<file path="config.mk">
export PLATFORM = asap7
export DESIGN_NAME = shift_arbiter_flat
export DESIGN_NICKNAME = d
export VERILOG_FILES = /design/src/rtl/shift_pkg.sv /design/src/rtl/shift_arbiter_if.sv /design/src/rtl/shift_arbiter_shift.sv /design/src/rtl/shift_arbiter.sv /design/src/flat_wrapper.sv
export SDC_FILE = /design/constraint.sdc
export NUM_CORES = 1
export LEC_CHECK = 0
export BUFFER_PORTS_ARGS = -buffer_cell BUFx2_ASAP7_75t_R
export CAP_MARGIN = 0
export CORE_UTILIZATION = 63
export CORNER = WC
export CTS_BUF_LIST = BUFx2_ASAP7_75t_R
export CTS_CLUSTER_DIAMETER = 40
export DETAILED_ROUTE_END_ITERATION = 16
export HOLD_SLACK_MARGIN = 12.0
export PLACE_DENSITY = 0.88
export SLEW_MARGIN = 10
export SYNTH_ARGS = -nofsm -noshare
export SYNTH_HDL_FRONTEND = slang
export SYNTH_SLANG_ARGS = --single-unit
</file>
<file path="constraint.sdc">
# times in ps, capacitances in fF
create_clock -name clk_i -period 2070 [get_ports clk_i]
set_input_delay 517.5 -clock clk_i [delete_from_list [all_inputs] [get_ports clk_i]]
set_output_delay 517.5 -clock clk_i [all_outputs]
set_load 0.5 [all_outputs]
</file>
<file path="src/rtl/shift_pkg.sv">
// Shared constants for the shared-shifter arbiter: op codes, requester ids
// and the result-register occupancy states.
package shift_pkg;

  localparam logic [1:0] OP_SLL = 2'b00;
  localparam logic [1:0] OP_SRL = 2'b01;
  localparam logic [1:0] OP_SRA = 2'b10;
  localparam logic [1:0] OP_RSV = 2'b11;

  localparam logic REQ_EX  = 1'b0;
  localparam logic REQ_AUX = 1'b1;

  typedef enum logic {
    ST_EMPTY = 1'b0,
    ST_FULL  = 1'b1
  } res_state_e;

endpackage

</file>
<file path="src/rtl/shift_arbiter_if.sv">
// Request, result and status bundle between the two shift requesters,
// the arbiter and the writeback consumer.
interface shift_arbiter_if #(
  parameter int N = 32
);
  logic         req0_valid_i;
  logic         req0_ready_o;
  logic [N-1:0] req0_a_i;
  logic [N-1:0] req0_b_i;
  logic [1:0]   req0_ope_i;

  logic         req1_valid_i;
  logic         req1_ready_o;
  logic [N-1:0] req1_a_i;
  logic [N-1:0] req1_b_i;
  logic [1:0]   req1_ope_i;

  logic         res_valid_o;
  logic         res_ready_i;
  logic [N-1:0] res_data_o;
  logic         res_id_o;
  logic         busy_o;

  modport master (
    output req0_valid_i, req0_a_i, req0_b_i, req0_ope_i,
    output req1_valid_i, req1_a_i, req1_b_i, req1_ope_i,
    output res_ready_i,
    input  req0_ready_o, req1_ready_o,
    input  res_valid_o, res_data_o, res_id_o, busy_o
  );

  modport slave (
    input  req0_valid_i, req0_a_i, req0_b_i, req0_ope_i,
    input  req1_valid_i, req1_a_i, req1_b_i, req1_ope_i,
    input  res_ready_i,
    output req0_ready_o, req1_ready_o,
    output res_valid_o, res_data_o, res_id_o, busy_o
  );
endinterface

</file>
<file path="src/rtl/shift_arbiter_shift.sv">
// Combinational barrel shifter: SLL / SRL / SRA, reserved op yields zero.
module shift
  import shift_pkg::*;
#(
  parameter int N   = 32,
  parameter int SHW = $clog2(N)
) (
  input  logic [N-1:0]   a,
  input  logic [SHW-1:0] b,
  input  logic [1:0]     ope,
  output logic [N-1:0]   y
);

  logic signed [N-1:0] a_s;

  assign a_s = $signed(a);

  always_comb begin
    y = '0;
    case (ope)
      OP_SLL:  y = a << b;
      OP_SRL:  y = a >> b;
      OP_SRA:  y = $unsigned(a_s >>> b);
      default: y = '0;
    endcase
  end

endmodule

</file>
<file path="src/rtl/shift_arbiter.sv">
// Round-robin arbiter sharing one barrel shifter between the execute stage
// and the auxiliary unit, with a registered, tagged, back-pressured result.
module shift_arbiter
  import shift_pkg::*;
#(
  parameter int N   = 32,
  parameter int SHW = $clog2(N)
) (
  input logic           clk_i,
  input logic           rst_i,
  shift_arbiter_if.slave bus
);

  res_state_e     state_p1;
  res_state_e     state_nxt;
  logic           rr_ptr;
  logic           can_accept;
  logic           gnt0;
  logic           gnt1;
  logic           gnt_any;
  logic           gnt_id;
  logic [N-1:0]   sh_a;
  logic [N-1:0]   sh_b_full;
  logic [SHW-1:0] sh_b;
  logic [1:0]     sh_ope;
  logic [N-1:0]   sh_y;
  logic [N-1:0]   res_data_p1;
  logic           res_id_p1;
  logic           vld_p1;
  logic           unused_b_hi;

  assign vld_p1     = (state_p1 == ST_FULL);
  assign can_accept = !vld_p1 || bus.res_ready_i;

  // Grant and occupancy next-state; reset masks grants so no ready leaks out.
  always_comb begin
    gnt0      = 1'b0;
    gnt1      = 1'b0;
    state_nxt = state_p1;
    if (!rst_i && can_accept) begin
      if (bus.req0_valid_i && bus.req1_valid_i) begin
        if (rr_ptr == REQ_EX) gnt0 = 1'b1;
        else                  gnt1 = 1'b1;
      end else if (bus.req0_valid_i) begin
        gnt0 = 1'b1;
      end else if (bus.req1_valid_i) begin
        gnt1 = 1'b1;
      end
    end
    if (gnt0 || gnt1) begin
      state_nxt = ST_FULL;
    end else if (vld_p1 && bus.res_ready_i) begin
      state_nxt = ST_EMPTY;
    end
  end

  assign gnt_any = gnt0 || gnt1;
  assign gnt_id  = gnt1 ? REQ_AUX : REQ_EX;

  assign sh_a      = gnt1 ? bus.req1_a_i   : bus.req0_a_i;
  assign sh_b_full = gnt1 ? bus.req1_b_i   : bus.req0_b_i;
  assign sh_ope    = gnt1 ? bus.req1_ope_i : bus.req0_ope_i;
  // Only the low SHW bits of the amount matter (RISC-V shamt semantics).
  assign sh_b        = sh_b_full[SHW-1:0];
  assign unused_b_hi = ^sh_b_full[N-1:SHW];

  shift #(
    .N   (N),
    .SHW (SHW)
  ) u_shift (
    .a   (sh_a),
    .b   (sh_b),
    .ope (sh_ope),
    .y   (sh_y)
  );

  // Stage p1: result register, tag and round-robin pointer.
  always_ff @(posedge clk_i) begin
    if (rst_i) begin
      state_p1    <= ST_EMPTY;
      rr_ptr      <= REQ_EX;
      res_data_p1 <= '0;
      res_id_p1   <= REQ_EX;
    end else begin
      state_p1 <= state_nxt;
      if (gnt_any) begin
        res_data_p1 <= sh_y;
        res_id_p1   <= gnt_id;
        rr_ptr      <= ~gnt_id;
      end
    end
  end

  assign bus.req0_ready_o = gnt0;
  assign bus.req1_ready_o = gnt1;
  assign bus.res_valid_o  = vld_p1;
  assign bus.res_data_o   = res_data_p1;
  assign bus.res_id_o     = res_id_p1;
  assign bus.busy_o       = vld_p1 && !bus.res_ready_i;

endmodule

</file>
<file path="src/flat_wrapper.sv">
// flat-port wrapper written by rule: the top's interface ports become plain ports
module shift_arbiter_flat import shift_pkg::*;
#(
  parameter int N   = 32,
  parameter int SHW = $clog2(N)
)
  (clk_i, rst_i, bus_req0_valid_i, bus_req0_a_i, bus_req0_b_i, bus_req0_ope_i, bus_req1_valid_i, bus_req1_a_i, bus_req1_b_i, bus_req1_ope_i, bus_res_ready_i, bus_req0_ready_o, bus_req1_ready_o, bus_res_valid_o, bus_res_data_o, bus_res_id_o, bus_busy_o);
  shift_arbiter_if #(.N(N)) bus_i ();
  input logic clk_i;
  input logic rst_i;
  input wire logic [$bits(bus_i.req0_valid_i)-1:0] bus_req0_valid_i;
  input wire logic [$bits(bus_i.req0_a_i)-1:0] bus_req0_a_i;
  input wire logic [$bits(bus_i.req0_b_i)-1:0] bus_req0_b_i;
  input wire logic [$bits(bus_i.req0_ope_i)-1:0] bus_req0_ope_i;
  input wire logic [$bits(bus_i.req1_valid_i)-1:0] bus_req1_valid_i;
  input wire logic [$bits(bus_i.req1_a_i)-1:0] bus_req1_a_i;
  input wire logic [$bits(bus_i.req1_b_i)-1:0] bus_req1_b_i;
  input wire logic [$bits(bus_i.req1_ope_i)-1:0] bus_req1_ope_i;
  input wire logic [$bits(bus_i.res_ready_i)-1:0] bus_res_ready_i;
  output wire logic [$bits(bus_i.req0_ready_o)-1:0] bus_req0_ready_o;
  output wire logic [$bits(bus_i.req1_ready_o)-1:0] bus_req1_ready_o;
  output wire logic [$bits(bus_i.res_valid_o)-1:0] bus_res_valid_o;
  output wire logic [$bits(bus_i.res_data_o)-1:0] bus_res_data_o;
  output wire logic [$bits(bus_i.res_id_o)-1:0] bus_res_id_o;
  output wire logic [$bits(bus_i.busy_o)-1:0] bus_busy_o;
  assign bus_i.req0_valid_i = bus_req0_valid_i;
  assign bus_i.req0_a_i = bus_req0_a_i;
  assign bus_i.req0_b_i = bus_req0_b_i;
  assign bus_i.req0_ope_i = bus_req0_ope_i;
  assign bus_i.req1_valid_i = bus_req1_valid_i;
  assign bus_i.req1_a_i = bus_req1_a_i;
  assign bus_i.req1_b_i = bus_req1_b_i;
  assign bus_i.req1_ope_i = bus_req1_ope_i;
  assign bus_i.res_ready_i = bus_res_ready_i;
  assign bus_req0_ready_o = bus_i.req0_ready_o;
  assign bus_req1_ready_o = bus_i.req1_ready_o;
  assign bus_res_valid_o = bus_i.res_valid_o;
  assign bus_res_data_o = bus_i.res_data_o;
  assign bus_res_id_o = bus_i.res_id_o;
  assign bus_busy_o = bus_i.busy_o;
  shift_arbiter #(.N(N), .SHW(SHW)) u_core (.clk_i(clk_i), .rst_i(rst_i), .bus(bus_i));
endmodule
</file>
# --- After elaboration in Yosys (flattened, before gate mapping) ---
# Index checks and enable logic that the tools add are counted.
word_totals:
  word_cells: 37
  reg_bits: 35
  input_bits: 137
  out_inout_bits: 37
classes:
  muxes: 16
  n_reduce_logical: 11
  eq_ne: 2
  shift: 3
  bitwise: 1
op_table:
  columns: ["cell", "count"]
  rows:
  - ["case mux 32 bit (3 select lines)", 1]
  - ["2-to-1 mux 32 bit", 1]
  - ["<< shifter 32 x 5 -> 32 bit", 1]
  - [">> shifter 32 x 5 -> 32 bit", 1]
  - [">>> shifter 32 x 5 -> 32 bit", 1]
  - ["2-to-1 mux 1 bit", 12]
  - ["2-to-1 mux 5 bit", 1]
  - ["logical AND 1 bit", 4]
  - ["logical NOT 1 bit", 3]
  - ["equality test 2 x 1 -> 1 bit, second input constant", 1]
  - ["equality test 2 bit, second input constant", 1]
  - ["logical NOT 2 bit", 1]
  - ["logical OR 1 bit", 2]
  - ["2-to-1 mux 2 bit", 1]
  - ["nonzero test 2 bit", 1]
  - ["NOT 1 bit", 1]

# --- Depth between registers and ports, before layout ---
# Gate-level depths: netlist (run 1).
depth:
  word_depth: 7
  depth_mapped: 16
  depth_no_buf: 11

# --- Cells and area by module ---
# Synthesis (run 1) repeated with hierarchy kept, for this count alone.
hier_totals:
  cells_unflattened: 879
  area_unflattened_um2: 92.904
by_module_without_submodules:
  columns: ["mod", "area_each_um2", "n_inst", "seq_area_each_um2", "cells_each"]
  rows:
  - ["shift", 63.131, 1, 0.000, 601]
  - ["shift_arbiter", 29.772, 1, 10.206, 278]

# --- Worst setup path before layout (run 1) ---
# Ideal clock, no wire load.
synth_path:
  kind: "input to output"
  startpoint: "input bus_res_ready_i"
  endpoint: "output bus_req1_ready_o"
  cell_stages: 8
  path_buffers: 4
  t_required_ps: 1552.5
  arrival_ps: 781.9
  setup_slack_ps: 770.6
  path_cell_list: "OR2x6 INVx3 OR4x1 BUFx6f INVx2 BUFx3 BUFx3 BUFx3"
synth_between:
  elab_chain_len: 3
synth_rtl:
  columns: ["element", "line", "source"]
  rows:
  - ["start, declared", "flat_wrapper.sv:19", "input wire logic [$bits(bus_i.res_ready_i)-1:0] bus_res_ready_i;"]
  - ["logical OR 1 bit", "shift_arbiter.sv:33", "assign can_accept = !vld_p1 || bus.res_ready_i;"]
  - ["logical AND 1 bit", "shift_arbiter.sv:40", "if (!rst_i && can_accept) begin"]
  - ["2-to-1 mux 1 bit", "shift_arbiter.sv:40", null]
  - ["end, declared", "flat_wrapper.sv:21", "output wire logic [$bits(bus_i.req1_ready_o)-1:0] bus_req1_ready_o;"]
# Every way passes these cells.

# --- Worst setup path after layout (run 1) ---
layout_path:
  startpoint: "input bus_req1_valid_i"
  endpoint: "output bus_req1_ready_o"
layout_between:
  elab_chain_len: 4
  elab_cells_between_ends: 5
  classes_between: "mux (4); reduce/logical (1)"
layout_rtl:
  columns: ["element", "line", "source"]
  rows:
  - ["start, declared", "flat_wrapper.sv:15", "input wire logic [$bits(bus_i.req1_valid_i)-1:0] bus_req1_valid_i;"]
  - ["2-to-1 mux 1 bit", "shift_arbiter.sv:46", "end else if (bus.req1_valid_i) begin"]
  - ["2-to-1 mux 1 bit", "shift_arbiter.sv:44", "end else if (bus.req0_valid_i) begin"]
  - ["2-to-1 mux 1 bit (*)", "shift_arbiter.sv:41", "if (bus.req0_valid_i && bus.req1_valid_i) begin"]
  - ["2-to-1 mux 1 bit (*)", "shift_arbiter.sv:40", null]
# Every way passes the cells marked *; elsewhere a longest branch is shown, timed or not.

==> results.cfg, run 1 <==
[global_routing]
grt_start_max_net_pins = 92
grtUsagem2_pct = 36.7
gr-max-usage-layer = M2
grt_use_m4_pct = 3.76
overflow = 0
track_usage_pct = 14.9
grt.m3_usage_pct = 27.4
grt_first_pass_wirelength_mm = 4.39
grt_pass1_vias = 8668

[synth]
synthCells = 1023
synth_top_area_share_pct = 11.2
synth_area_leaders = AO21x1, DFFHQNx1, AND2x2
syn_avg_cell_area_um2 = 0.104
synthTopCellsByCount = AO21x1, AND2x2, BUFx2
synth-seq-cells = 35
synth.most_common_cell = AO21x1
async_flop_share_pct = 0
ys.flop_type = DFFHQNx1
syn_area_um2 = 106
yosysSeqAreaShare_pct = 9.62
synthDistinctLibCells = 40
syn_nets = 1160
ys_warn_count = 1
yosysTopAreaCell = AO21x1

[power_and_ir_drop]
p_int_mw = 0.0505
power.share.combinational_pct = 70.5
switching_share_pct = 42.3
p_leak_nw = 1240
p_sw_mw = 0.0380
ir_worst_vdd_mv = 0.249
p_clk_share_pct = 8.1
power_frac_seq_pct = 21.3
power_density_nw_per_um2 = 806

[floorplanning]
initial_utilization_pct = 64.8
coreArea_um2 = 164
num_rows = 47
io-pin-count = 174
die_w_um = 15.0
die_area_um2 = 224
dieHeight_um = 15.0

[worst_setup_path]
critPathSlowestCell = INVx3
cp_common_cell = BUFx2
cp_max_fo = 91
crit_required_ps = 1553
ff2ff_path_depth = 12
r2r_end = u_core.bus.res_data_o[27]
critPathTopFamily = buffers and inverters
cpPeakStageDelay_ps = 101
rr_startpoint = u_core.bus.res_valid_o
cp.arrival_ps = 917
cp-start-kind = primary input
path_class = in2out
worst-r2r-setup-slack_ps = 1134
path_cells = BUFx2 -> INVx1 -> OR4x1 -> BUFx6f -> INVx3 -> BUFx2
critPathBufInv = 5
worstSetupEndpointType = primary output
crit_start = bus_req1_valid_i

[routing]
vias = 10300
wl_per_cell_um = 2.49
postRouteAntennaNets = 0
routed_wirelength_mm = 2.87
drt_pass1_iterations = 4
first_iter_violations = 358
vias_per_cell = 8.95
drc = 0

[clocking]
clk_latency_ps = 82
clk_pin_slew_ps = 53
clockRootBuffer = BUFx2
ctsHoldBuffers = 0
h-tree-depth = 2
postCtsSetupBuffers = 0
cts_tree = built
post_cts_resized = 0
clock_path_buffers = 2
cts_made_buffers = 5
clock-sinks = 35

[placed_design]
gp_congestion = 0.678
hpwl_mm = 2.27
port_buffers = 119

[timing]
fmax_mhz = 697
finalCritPeriodShare_pct = 69.3
finClkSkew_ps = 9.25
whs_ps = 90.8
fin_crit_ps = 1434
setup_viol = 0
setup_tns_ps = 0
rsz0062_at_grt = false
max-slew-margin-rel_pct = 15.7
slew_viol_final = 0
worst_pin_slew_ps = 270
hold_viol = 0

[outcome]
status = finished, final reports clean

[job]
cap_violations = 0

[hold_path]
hold_end = u_core.bus.res_data_o[7]
whs_path_depth = 1
worstHoldPathType = reg2reg
min_from = u_core.bus.res_data_o[7]

[cells_and_area]
syn_to_final_growth_pct = 4.92
antenna_cells = 0
drive_gt1_share_pct = 45.1
nNetsFinal = 1197
metrics by stage:
stage	instances	power (mW)	setup WS, ps	util, %	area [um^2]
after floorplan	1023	0.0722	771	-	106
after global placement	1147	0.0813	641	67.7	111
after detailed placement	1147	0.0818	638	67.7	111
after CTS	1154	0.0885	637	68.0	111
after global routing	1154	0.0923	616	68.0	111
final	1154	0.0897	636	68.0	111
power groups by stage:
stage	sequential [mW]	clock, mW	combinational (mW)
after floorplan	0.0197	0	0.0525
after CTS	0.0191	0.00726	0.0621
final	0.0191	0.00730	0.0633
after global routing	0.0192	0.00782	0.0652
after global placement	0.0198	0	0.0615
after detailed placement	0.0198	0	0.0620
how the worst max path moves through the flow:
stage / end / slack (ps) / depth (start not counted)
after CTS: bus_req1_ready_o / 637 / 6
final: bus_req1_ready_o / 636 / 6
after detailed placement: bus_req1_ready_o / 638 / 6
after floorplan: bus_req1_ready_o / 771 / 8
after global placement: bus_req1_ready_o / 641 / 6
after global routing: bus_req1_ready_o / 616 / 6
flip-flops by register name (all words and copies together), names as in the netlist:
register	flops
u_core.bus.res_data_o	32
u_core.bus.res_id_o	1
u_core.bus.res_valid_o	1
u_core.rr_ptr	1
cell families after synthesis:
logic type	after synthesis	synth area share, %
buffers and inverters	169	10.2
DFF	35	9.62
AOI/OAI and AO/OA	440	47.5
xor gates and xnor gates	1	0.151
and+or+nand+nor	378	32.5
routing by layer:
layer | wire (um) | part of all wire, % | vias to the layer above
M1 | - | - | 3848
M2 | 935 | 33 | 5240
M3 | 1270 | 44 | 1105
M4 | 509 | 18 | 137
M5 | 155 | 5.4 | 0
M6 | 0 | 0 | 0
M7 | 0 | 0 | -
cells in the final DEF, fill, tap and decap left out, types with 8 or more instances in the layout:
cell        n
AO22x1      8
NAND2x1    38
AND5x1     20
NOR2x1     13
AND3x1     49
OA21x2     82
OAI21x1    27
BUFx2     137
DFFHQNx1   35
AND2x2    102
AO32x1     12
AOI221x1    8
INVx1      62
OR2x2      58
AND4x1      8
AO21x1    133
OR3x1      75
AOI211x1   18
AOI21x1    35
AO221x1    21
OA211x2    65
area by class of cell:
type	count	area, um^2
multi-input combinational	819	85.1
fill	967	52.5
sequential	35	10.2
timing repair buffer	134	9.86
inverter	65	2.92
tap	94	2.74
clock buffer	5	0.365
clock inverter	2	0.117
Power figures use the tool's default switching activity.
==> run 2: changes to the inputs <==
- ABC_AREA: not set -> 1
- CORE_UTILIZATION: 63 -> 52
- PLACE_DENSITY: 0.88 -> 0.77
- clock period: 2070 -> 1160 ps (I/O delays scaled with it)
==> run 2 against run 1 <==
  * Hold slack gained 6.8 ps
  * Non-clock buffer count is the same
  * Area after synthesis shrank 1.6%
  * First-iteration DRC count shrank 42%
  * Via count shrank 12%
  * Utilization shrank 11 points
  * Sequential power grew 76%
  * Cell area grew 0.67%
  * Critical endpoint is now u_core.bus.res_data_o[5]
  * Largest cell class unchanged
==> results.cfg, run 2 <==
[synth]
syn_area_um2 = 104
syn_avg_cell_area_um2 = 0.104
async_flop_share_pct = 0
synthCells = 1006
synth_top_area_share_pct = 23.1
ys.flop_type = DFFHQNx1
synth_area_leaders = AOI21x1, OAI21x1, NAND2x1
synthTopCellsByCount = AOI21x1, OAI21x1, NAND2x1
synth-seq-cells = 35
yosysTopAreaCell = AOI21x1
ys_warn_count = 1
synth.most_common_cell = AOI21x1
syn_nets = 1143
yosysSeqAreaShare_pct = 9.77
synthDistinctLibCells = 29

[power_and_ir_drop]
ir_worst_vdd_mv = 0.575
p_leak_nw = 1180
power_density_nw_per_um2 = 1430
total_power_mw = 0.160

[floorplanning]
io-pin-count = 174
die_area_um2 = 261
num_rows = 52
die_w_um = 16.2
dieHeight_um = 16.2
coreArea_um2 = 198
initial_utilization_pct = 52.8

[job]
cap_violations = 0

[clocking]
h-tree-depth = 2
cts_made_buffers = 5
cts_tree = built
ctsHoldBuffers = 0
clk_pin_slew_ps = 47
clock_path_buffers = 2
clock-sinks = 35
clockRootBuffer = BUFx2
post_cts_resized = 0
clk_latency_ps = 85
postCtsSetupBuffers = 0

[cells_and_area]
final_common_cell = AOI21x1
drive_gt1_share_pct = 20.3
instances_no_fill = 1178
design_area_um2 = 112
antenna_cells = 0
syn_to_final_growth_pct = 7.29
mostFrequentLayoutCells = AOI21x1, OAI21x1, NAND2x1, BUFx2
nNetsFinal = 1210
largest_reg_flops = 32

[worst_setup_path]
cp-start-kind = primary input
crit_required_ps = 1221
worst-r2r-setup-slack_ps = 379
critPathSlowestCell = BUFx3
path_cells = BUFx2 -> INVx3 -> OAI21x1 -> BUFx3 -> OAI21x1 -> OAI21x1 -> BUFx3 -> NAND2x1 -> NAND2x1 -> AOI21x1 -> AOI21x1 -> AND3x1 -> NOR2x1 -> AND2x2 -> AOI21x1
cp.arrival_ps = 962
r2r_end = u_core.bus.res_data_o[5]
worstSetupEndpointType = flop
critPathBufInv = 4
ff2ff_path_depth = 13
rr_startpoint = u_core.bus.res_valid_o
cpPeakStageDelay_ps = 122
cp.depth = 15
cp_max_fo = 34
critPathTopFamily = buffers and inverters
path_class = in2reg

[timing]
hold_viol = 0
rsz0062_at_grt = false
worst_pin_slew_ps = 275
finClkSkew_ps = 9.89
setup_ws_ps = 259
fin_crit_ps = 901
max-slew-margin-rel_pct = 14.1
slew_viol_final = 0
setup_viol = 0
fmax_mhz = 1110
finalCritPeriodShare_pct = 77.7
setup_tns_ps = 0

[hold_path]
worstHoldPathType = reg2reg
min_from = u_core.bus.res_data_o[27]
whs_path_depth = 2
hold_end = u_core.bus.res_data_o[27]

[placed_design]
placed_cell_area_um2 = 111
gp_congestion = 0.612
hpwl_mm = 2.12
place_ws_ps = 179
port_buffers = 119
post-place-cells = 1170

[routing]
vias_per_cell = 7.71
wl_per_cell_um = 2.20
drc = 0
drt_pass1_iterations = 4
first_iter_violations = 206
postRouteAntennaNets = 0
vias = 9079
routed_wirelength_mm = 2.59

[global_routing]
overflow = 0
grt_start_max_net_pins = 67
grt_pass1_vias = 7985
track_usage_pct = 12.0
grt_first_pass_wirelength_mm = 4.05

[outcome]
status = finished, final reports clean
[run 2: cell count changes after synthesis, sizes merged, moves of 42 or more]
cell,change
AND2,-83
AO21,-42
OAI21,+166
OR3,-68
NAND2,+107
OA21,-49
AOI21,+172
OA211,-63
OR2,-56
[run 2: layout make-up]
class | count | area [um^2]
fill | 1157 | 85.8
multi-input combinational | 792 | 83.2
sequential | 35 | 10.2
timing repair buffer | 134 | 10.2
inverter | 105 | 4.87
tap | 104 | 3.03
clock buffer | 7 | 0.510
clock inverter | 1 | 0.0583
[run 2: stage by stage]
step	hold WS (ps)	utilization (%)
global placement	97.8	56.3
detailed placement	98.0	56.3
CTS	98.3	56.6
global route	102	56.6
finish	97.6	56.6
floorplan	95.1	-
[run 2: cells by family after synthesis]
kind of cell | after synthesis | synth area share (%)
and+or+nand+nor | 256 | 22.8
buffers and inverters | 179 | 10.6
DFF | 35 | 9.77
AOI/OAI and AO/OA | 536 | 56.9
[run 2: worst max-delay path by stage]
stage                     startpoint                         to  slack (ps)
after global routing           rst_i  u_core.bus.res_data_o[11]         234
after detailed placement       rst_i   u_core.bus.res_data_o[5]         179
final                          rst_i   u_core.bus.res_data_o[5]         259
after CTS                      rst_i  u_core.bus.res_data_o[11]         266
after global placement         rst_i   u_core.bus.res_data_o[5]         183
after floorplan                rst_i   u_core.bus.res_data_o[5]         388
[run 2: power breakdown]
part | switching, mW | leakage, nW | internal, mW | total [mW]
registers | 0.00142 | 96.3 | 0.0320 | 0.0336
clock network | 0.00958 | 7.31 | 0.00491 | 0.0145
logic | 0.0711 | 1080 | 0.0398 | 0.112
[run 2: worst reg2reg max path, delay by kind of cell, from the launching register on]
kind / cells / stage delay [ps]
flip-flops: 1 / 108
AND/OR/NAND/NOR: 5 / 217
buffers and inverters: 2 / 224
AO/OA/AOI/OAI: 6 / 211
[run 2: per-layer routing]
metal / up-vias / GRT usage (%) / wire length, um / share of wire (%)
M7: - / 0 / 0 / 0
M6: 0 / 0 / 0 / 0
M5: 0 / 2.13 / 52 / 2.0
M4: 48 / 4.20 / 389 / 15
M3: 651 / 21.8 / 1180 / 45
M2: 4822 / 30.3 / 971 / 38
M1: 3558 / - / - / -
==> run 3: changes to the inputs <==
- CORE_UTILIZATION: 52 -> 58
- PLACE_DENSITY: 0.77 -> 0.82
- clock period: 1160 -> 930 ps (I/O delays scaled with it)
==> run 3 against run 2 <==
  * Routed wire length down 1.4%
  * Non-clock buffer count is 13 higher
  * Clock-buffer cell count decreased by 2
  * Clock skew grew 5.4 ps
  * Combinational power grew 25%
  * Hold slack improved by 0.18 ps
  * Die area is 9.1% lower
  * Worst setup slack got worse by 140 ps
  * Cell area increased by 0.70%
  * Register-to-register slack got worse by 200 ps
  * Critical endpoint unchanged
  * Global-route usage grew 0.95 points
  * First-iteration DRC count decreased by 29%
==> results.cfg, run 3 (synthesized netlist as in run 2, its figures left out) <==
[placed_design]
placed_cell_area_um2 = 112
port_buffers = 119
gp_congestion = 0.642
hpwl_mm = 2.16

[clocking]
postCtsSetupBuffers = 0
clk_pin_slew_ps = 44
clock-sinks = 35
post_cts_resized = 0
clockRootBuffer = BUFx2
cts_tree = built
ctsHoldBuffers = 0
h-tree-depth = 2
clock_path_buffers = 2
clk_latency_ps = 87
cts_made_buffers = 5

[global_routing]
grt_first_pass_wirelength_mm = 4.02
gr-max-usage-layer = M2
track_usage_pct = 12.9
grtUsagem2_pct = 32.9
grt_use_m4_pct = 4.27
grt_start_max_net_pins = 60
grt_pass1_vias = 7947
overflow = 0
grt.m3_usage_pct = 23.6

[timing]
rsz0062_at_grt = false
hold_viol = 0
worst_pin_slew_ps = 250
setup_tns_ps = 0
slew_viol_final = 0
finClkSkew_ps = 15.3
fin_crit_ps = 816
finalCritPeriodShare_pct = 87.8
max-slew-margin-rel_pct = 21.9
setup_viol = 0
fmax_mhz = 1230
whs_ps = 97.8

[floorplanning]
die_area_um2 = 238
coreArea_um2 = 176
dieHeight_um = 15.4
num_rows = 49
initial_utilization_pct = 59.2
die_w_um = 15.4
io-pin-count = 174

[worst_setup_path]
cp_max_fo = 34
cp.arrival_ps = 876
crit_required_ps = 989
critPathTopFamily = buffers and inverters
worstSetupEndpointType = flop
critPathBufInv = 4
crit_start = rst_i
cp-start-kind = primary input
path_class = in2reg
path_cells = BUFx2 -> INVx3 -> OAI21x1 -> BUFx3 -> OAI21x1 -> OAI21x1 -> BUFx5 -> NAND2x1 -> NAND2x1 -> AOI21x1 -> AOI21x1 -> AND3x1 -> NOR2x1 -> AND2x2 -> AOI21x1
rr_startpoint = u_core.bus.res_valid_o
cpPeakStageDelay_ps = 120
critPathSlowestCell = BUFx3

[routing]
wl_per_cell_um = 2.16
drt_pass1_iterations = 3
drc = 0
first_iter_violations = 147
routed_wirelength_mm = 2.55
postRouteAntennaNets = 0
vias = 9212
vias_per_cell = 7.78

[outcome]
status = finished, final reports clean

[power_and_ir_drop]
ir_worst_vdd_mv = 0.596
p_leak_nw = 1200
power_density_nw_per_um2 = 1760

[cells_and_area]
largest_reg_flops = 32
antenna_cells = 0
syn_to_final_growth_pct = 8.04
drive_gt1_share_pct = 21.2
nNetsFinal = 1223
mostFrequentLayoutCells = AOI21x1, OAI21x1, NAND2x1, BUFx2
nFillCells = 1002
design_area_um2 = 113
final_common_cell = AOI21x1

[hold_path]
min_from = u_core.bus.res_data_o[18]
worstHoldPathType = reg2reg

[job]
cap_violations = 0
-- run 3: cell types whose count changed in the layout (fill, tap and decap cells not counted) --
cell,change
BUFx2,+6
BUFx3,+3
BUFx5,+3
BUFx6f,-1
INVx2,+1
-- run 3: tightest hold or removal path: cells and delay by family, from the launching register on --
kind / cells / cell delay [ps]
AOI/OAI and AO/OA: 2 / 44
DFF: 1 / 81
-- run 3: area by class of cell --
cell class	instances	area [um^2]	share of cell area, %
multi-input cells	792	83.2	73.7
repair buffers	147	11.2	9.96
flip-flops and latches	35	10.2	9.05
inverters	105	4.87	4.32
well taps	98	2.86	2.53
clock buffers	5	0.365	0.323
clock inverters	2	0.117	0.103
-- run 3: final timing paths --
kind | slack, ps | cells after the start | to
worst min-delay path | 98 | 2 | u_core.bus.res_data_o[18]
worst max-delay path | 114 | 15 | u_core.bus.res_data_o[5]
worst min register to register | 98 | 2 | u_core.bus.res_data_o[18]
worst max register to register | 174 | 13 | u_core.bus.res_data_o[5]
-- run 3: per-layer routing --
layer	routed length, um	vias to the layer above
M6	0	0
M5	54	0
M1	-	3583
M2	941	4830
M7	0	-
M4	399	43
M3	1160	756
-- run 3: metrics by stage --
stage               cells  worst slack, ps  utilization, %  power, mW
floorplan            1006              216               -      0.161
global placement     1177             45.9            63.7      0.180
detailed placement   1177             37.4            63.7      0.182
CTS                  1184              124            63.9      0.197
global route         1184             91.7            63.9      0.206
finish               1184              114            63.9      0.199
-- run 3: where the power goes --
part	internal (mW)	switching (mW)
registers	0.0400	0.00176
clock network	0.00477	0.0124
logic	0.0495	0.0890
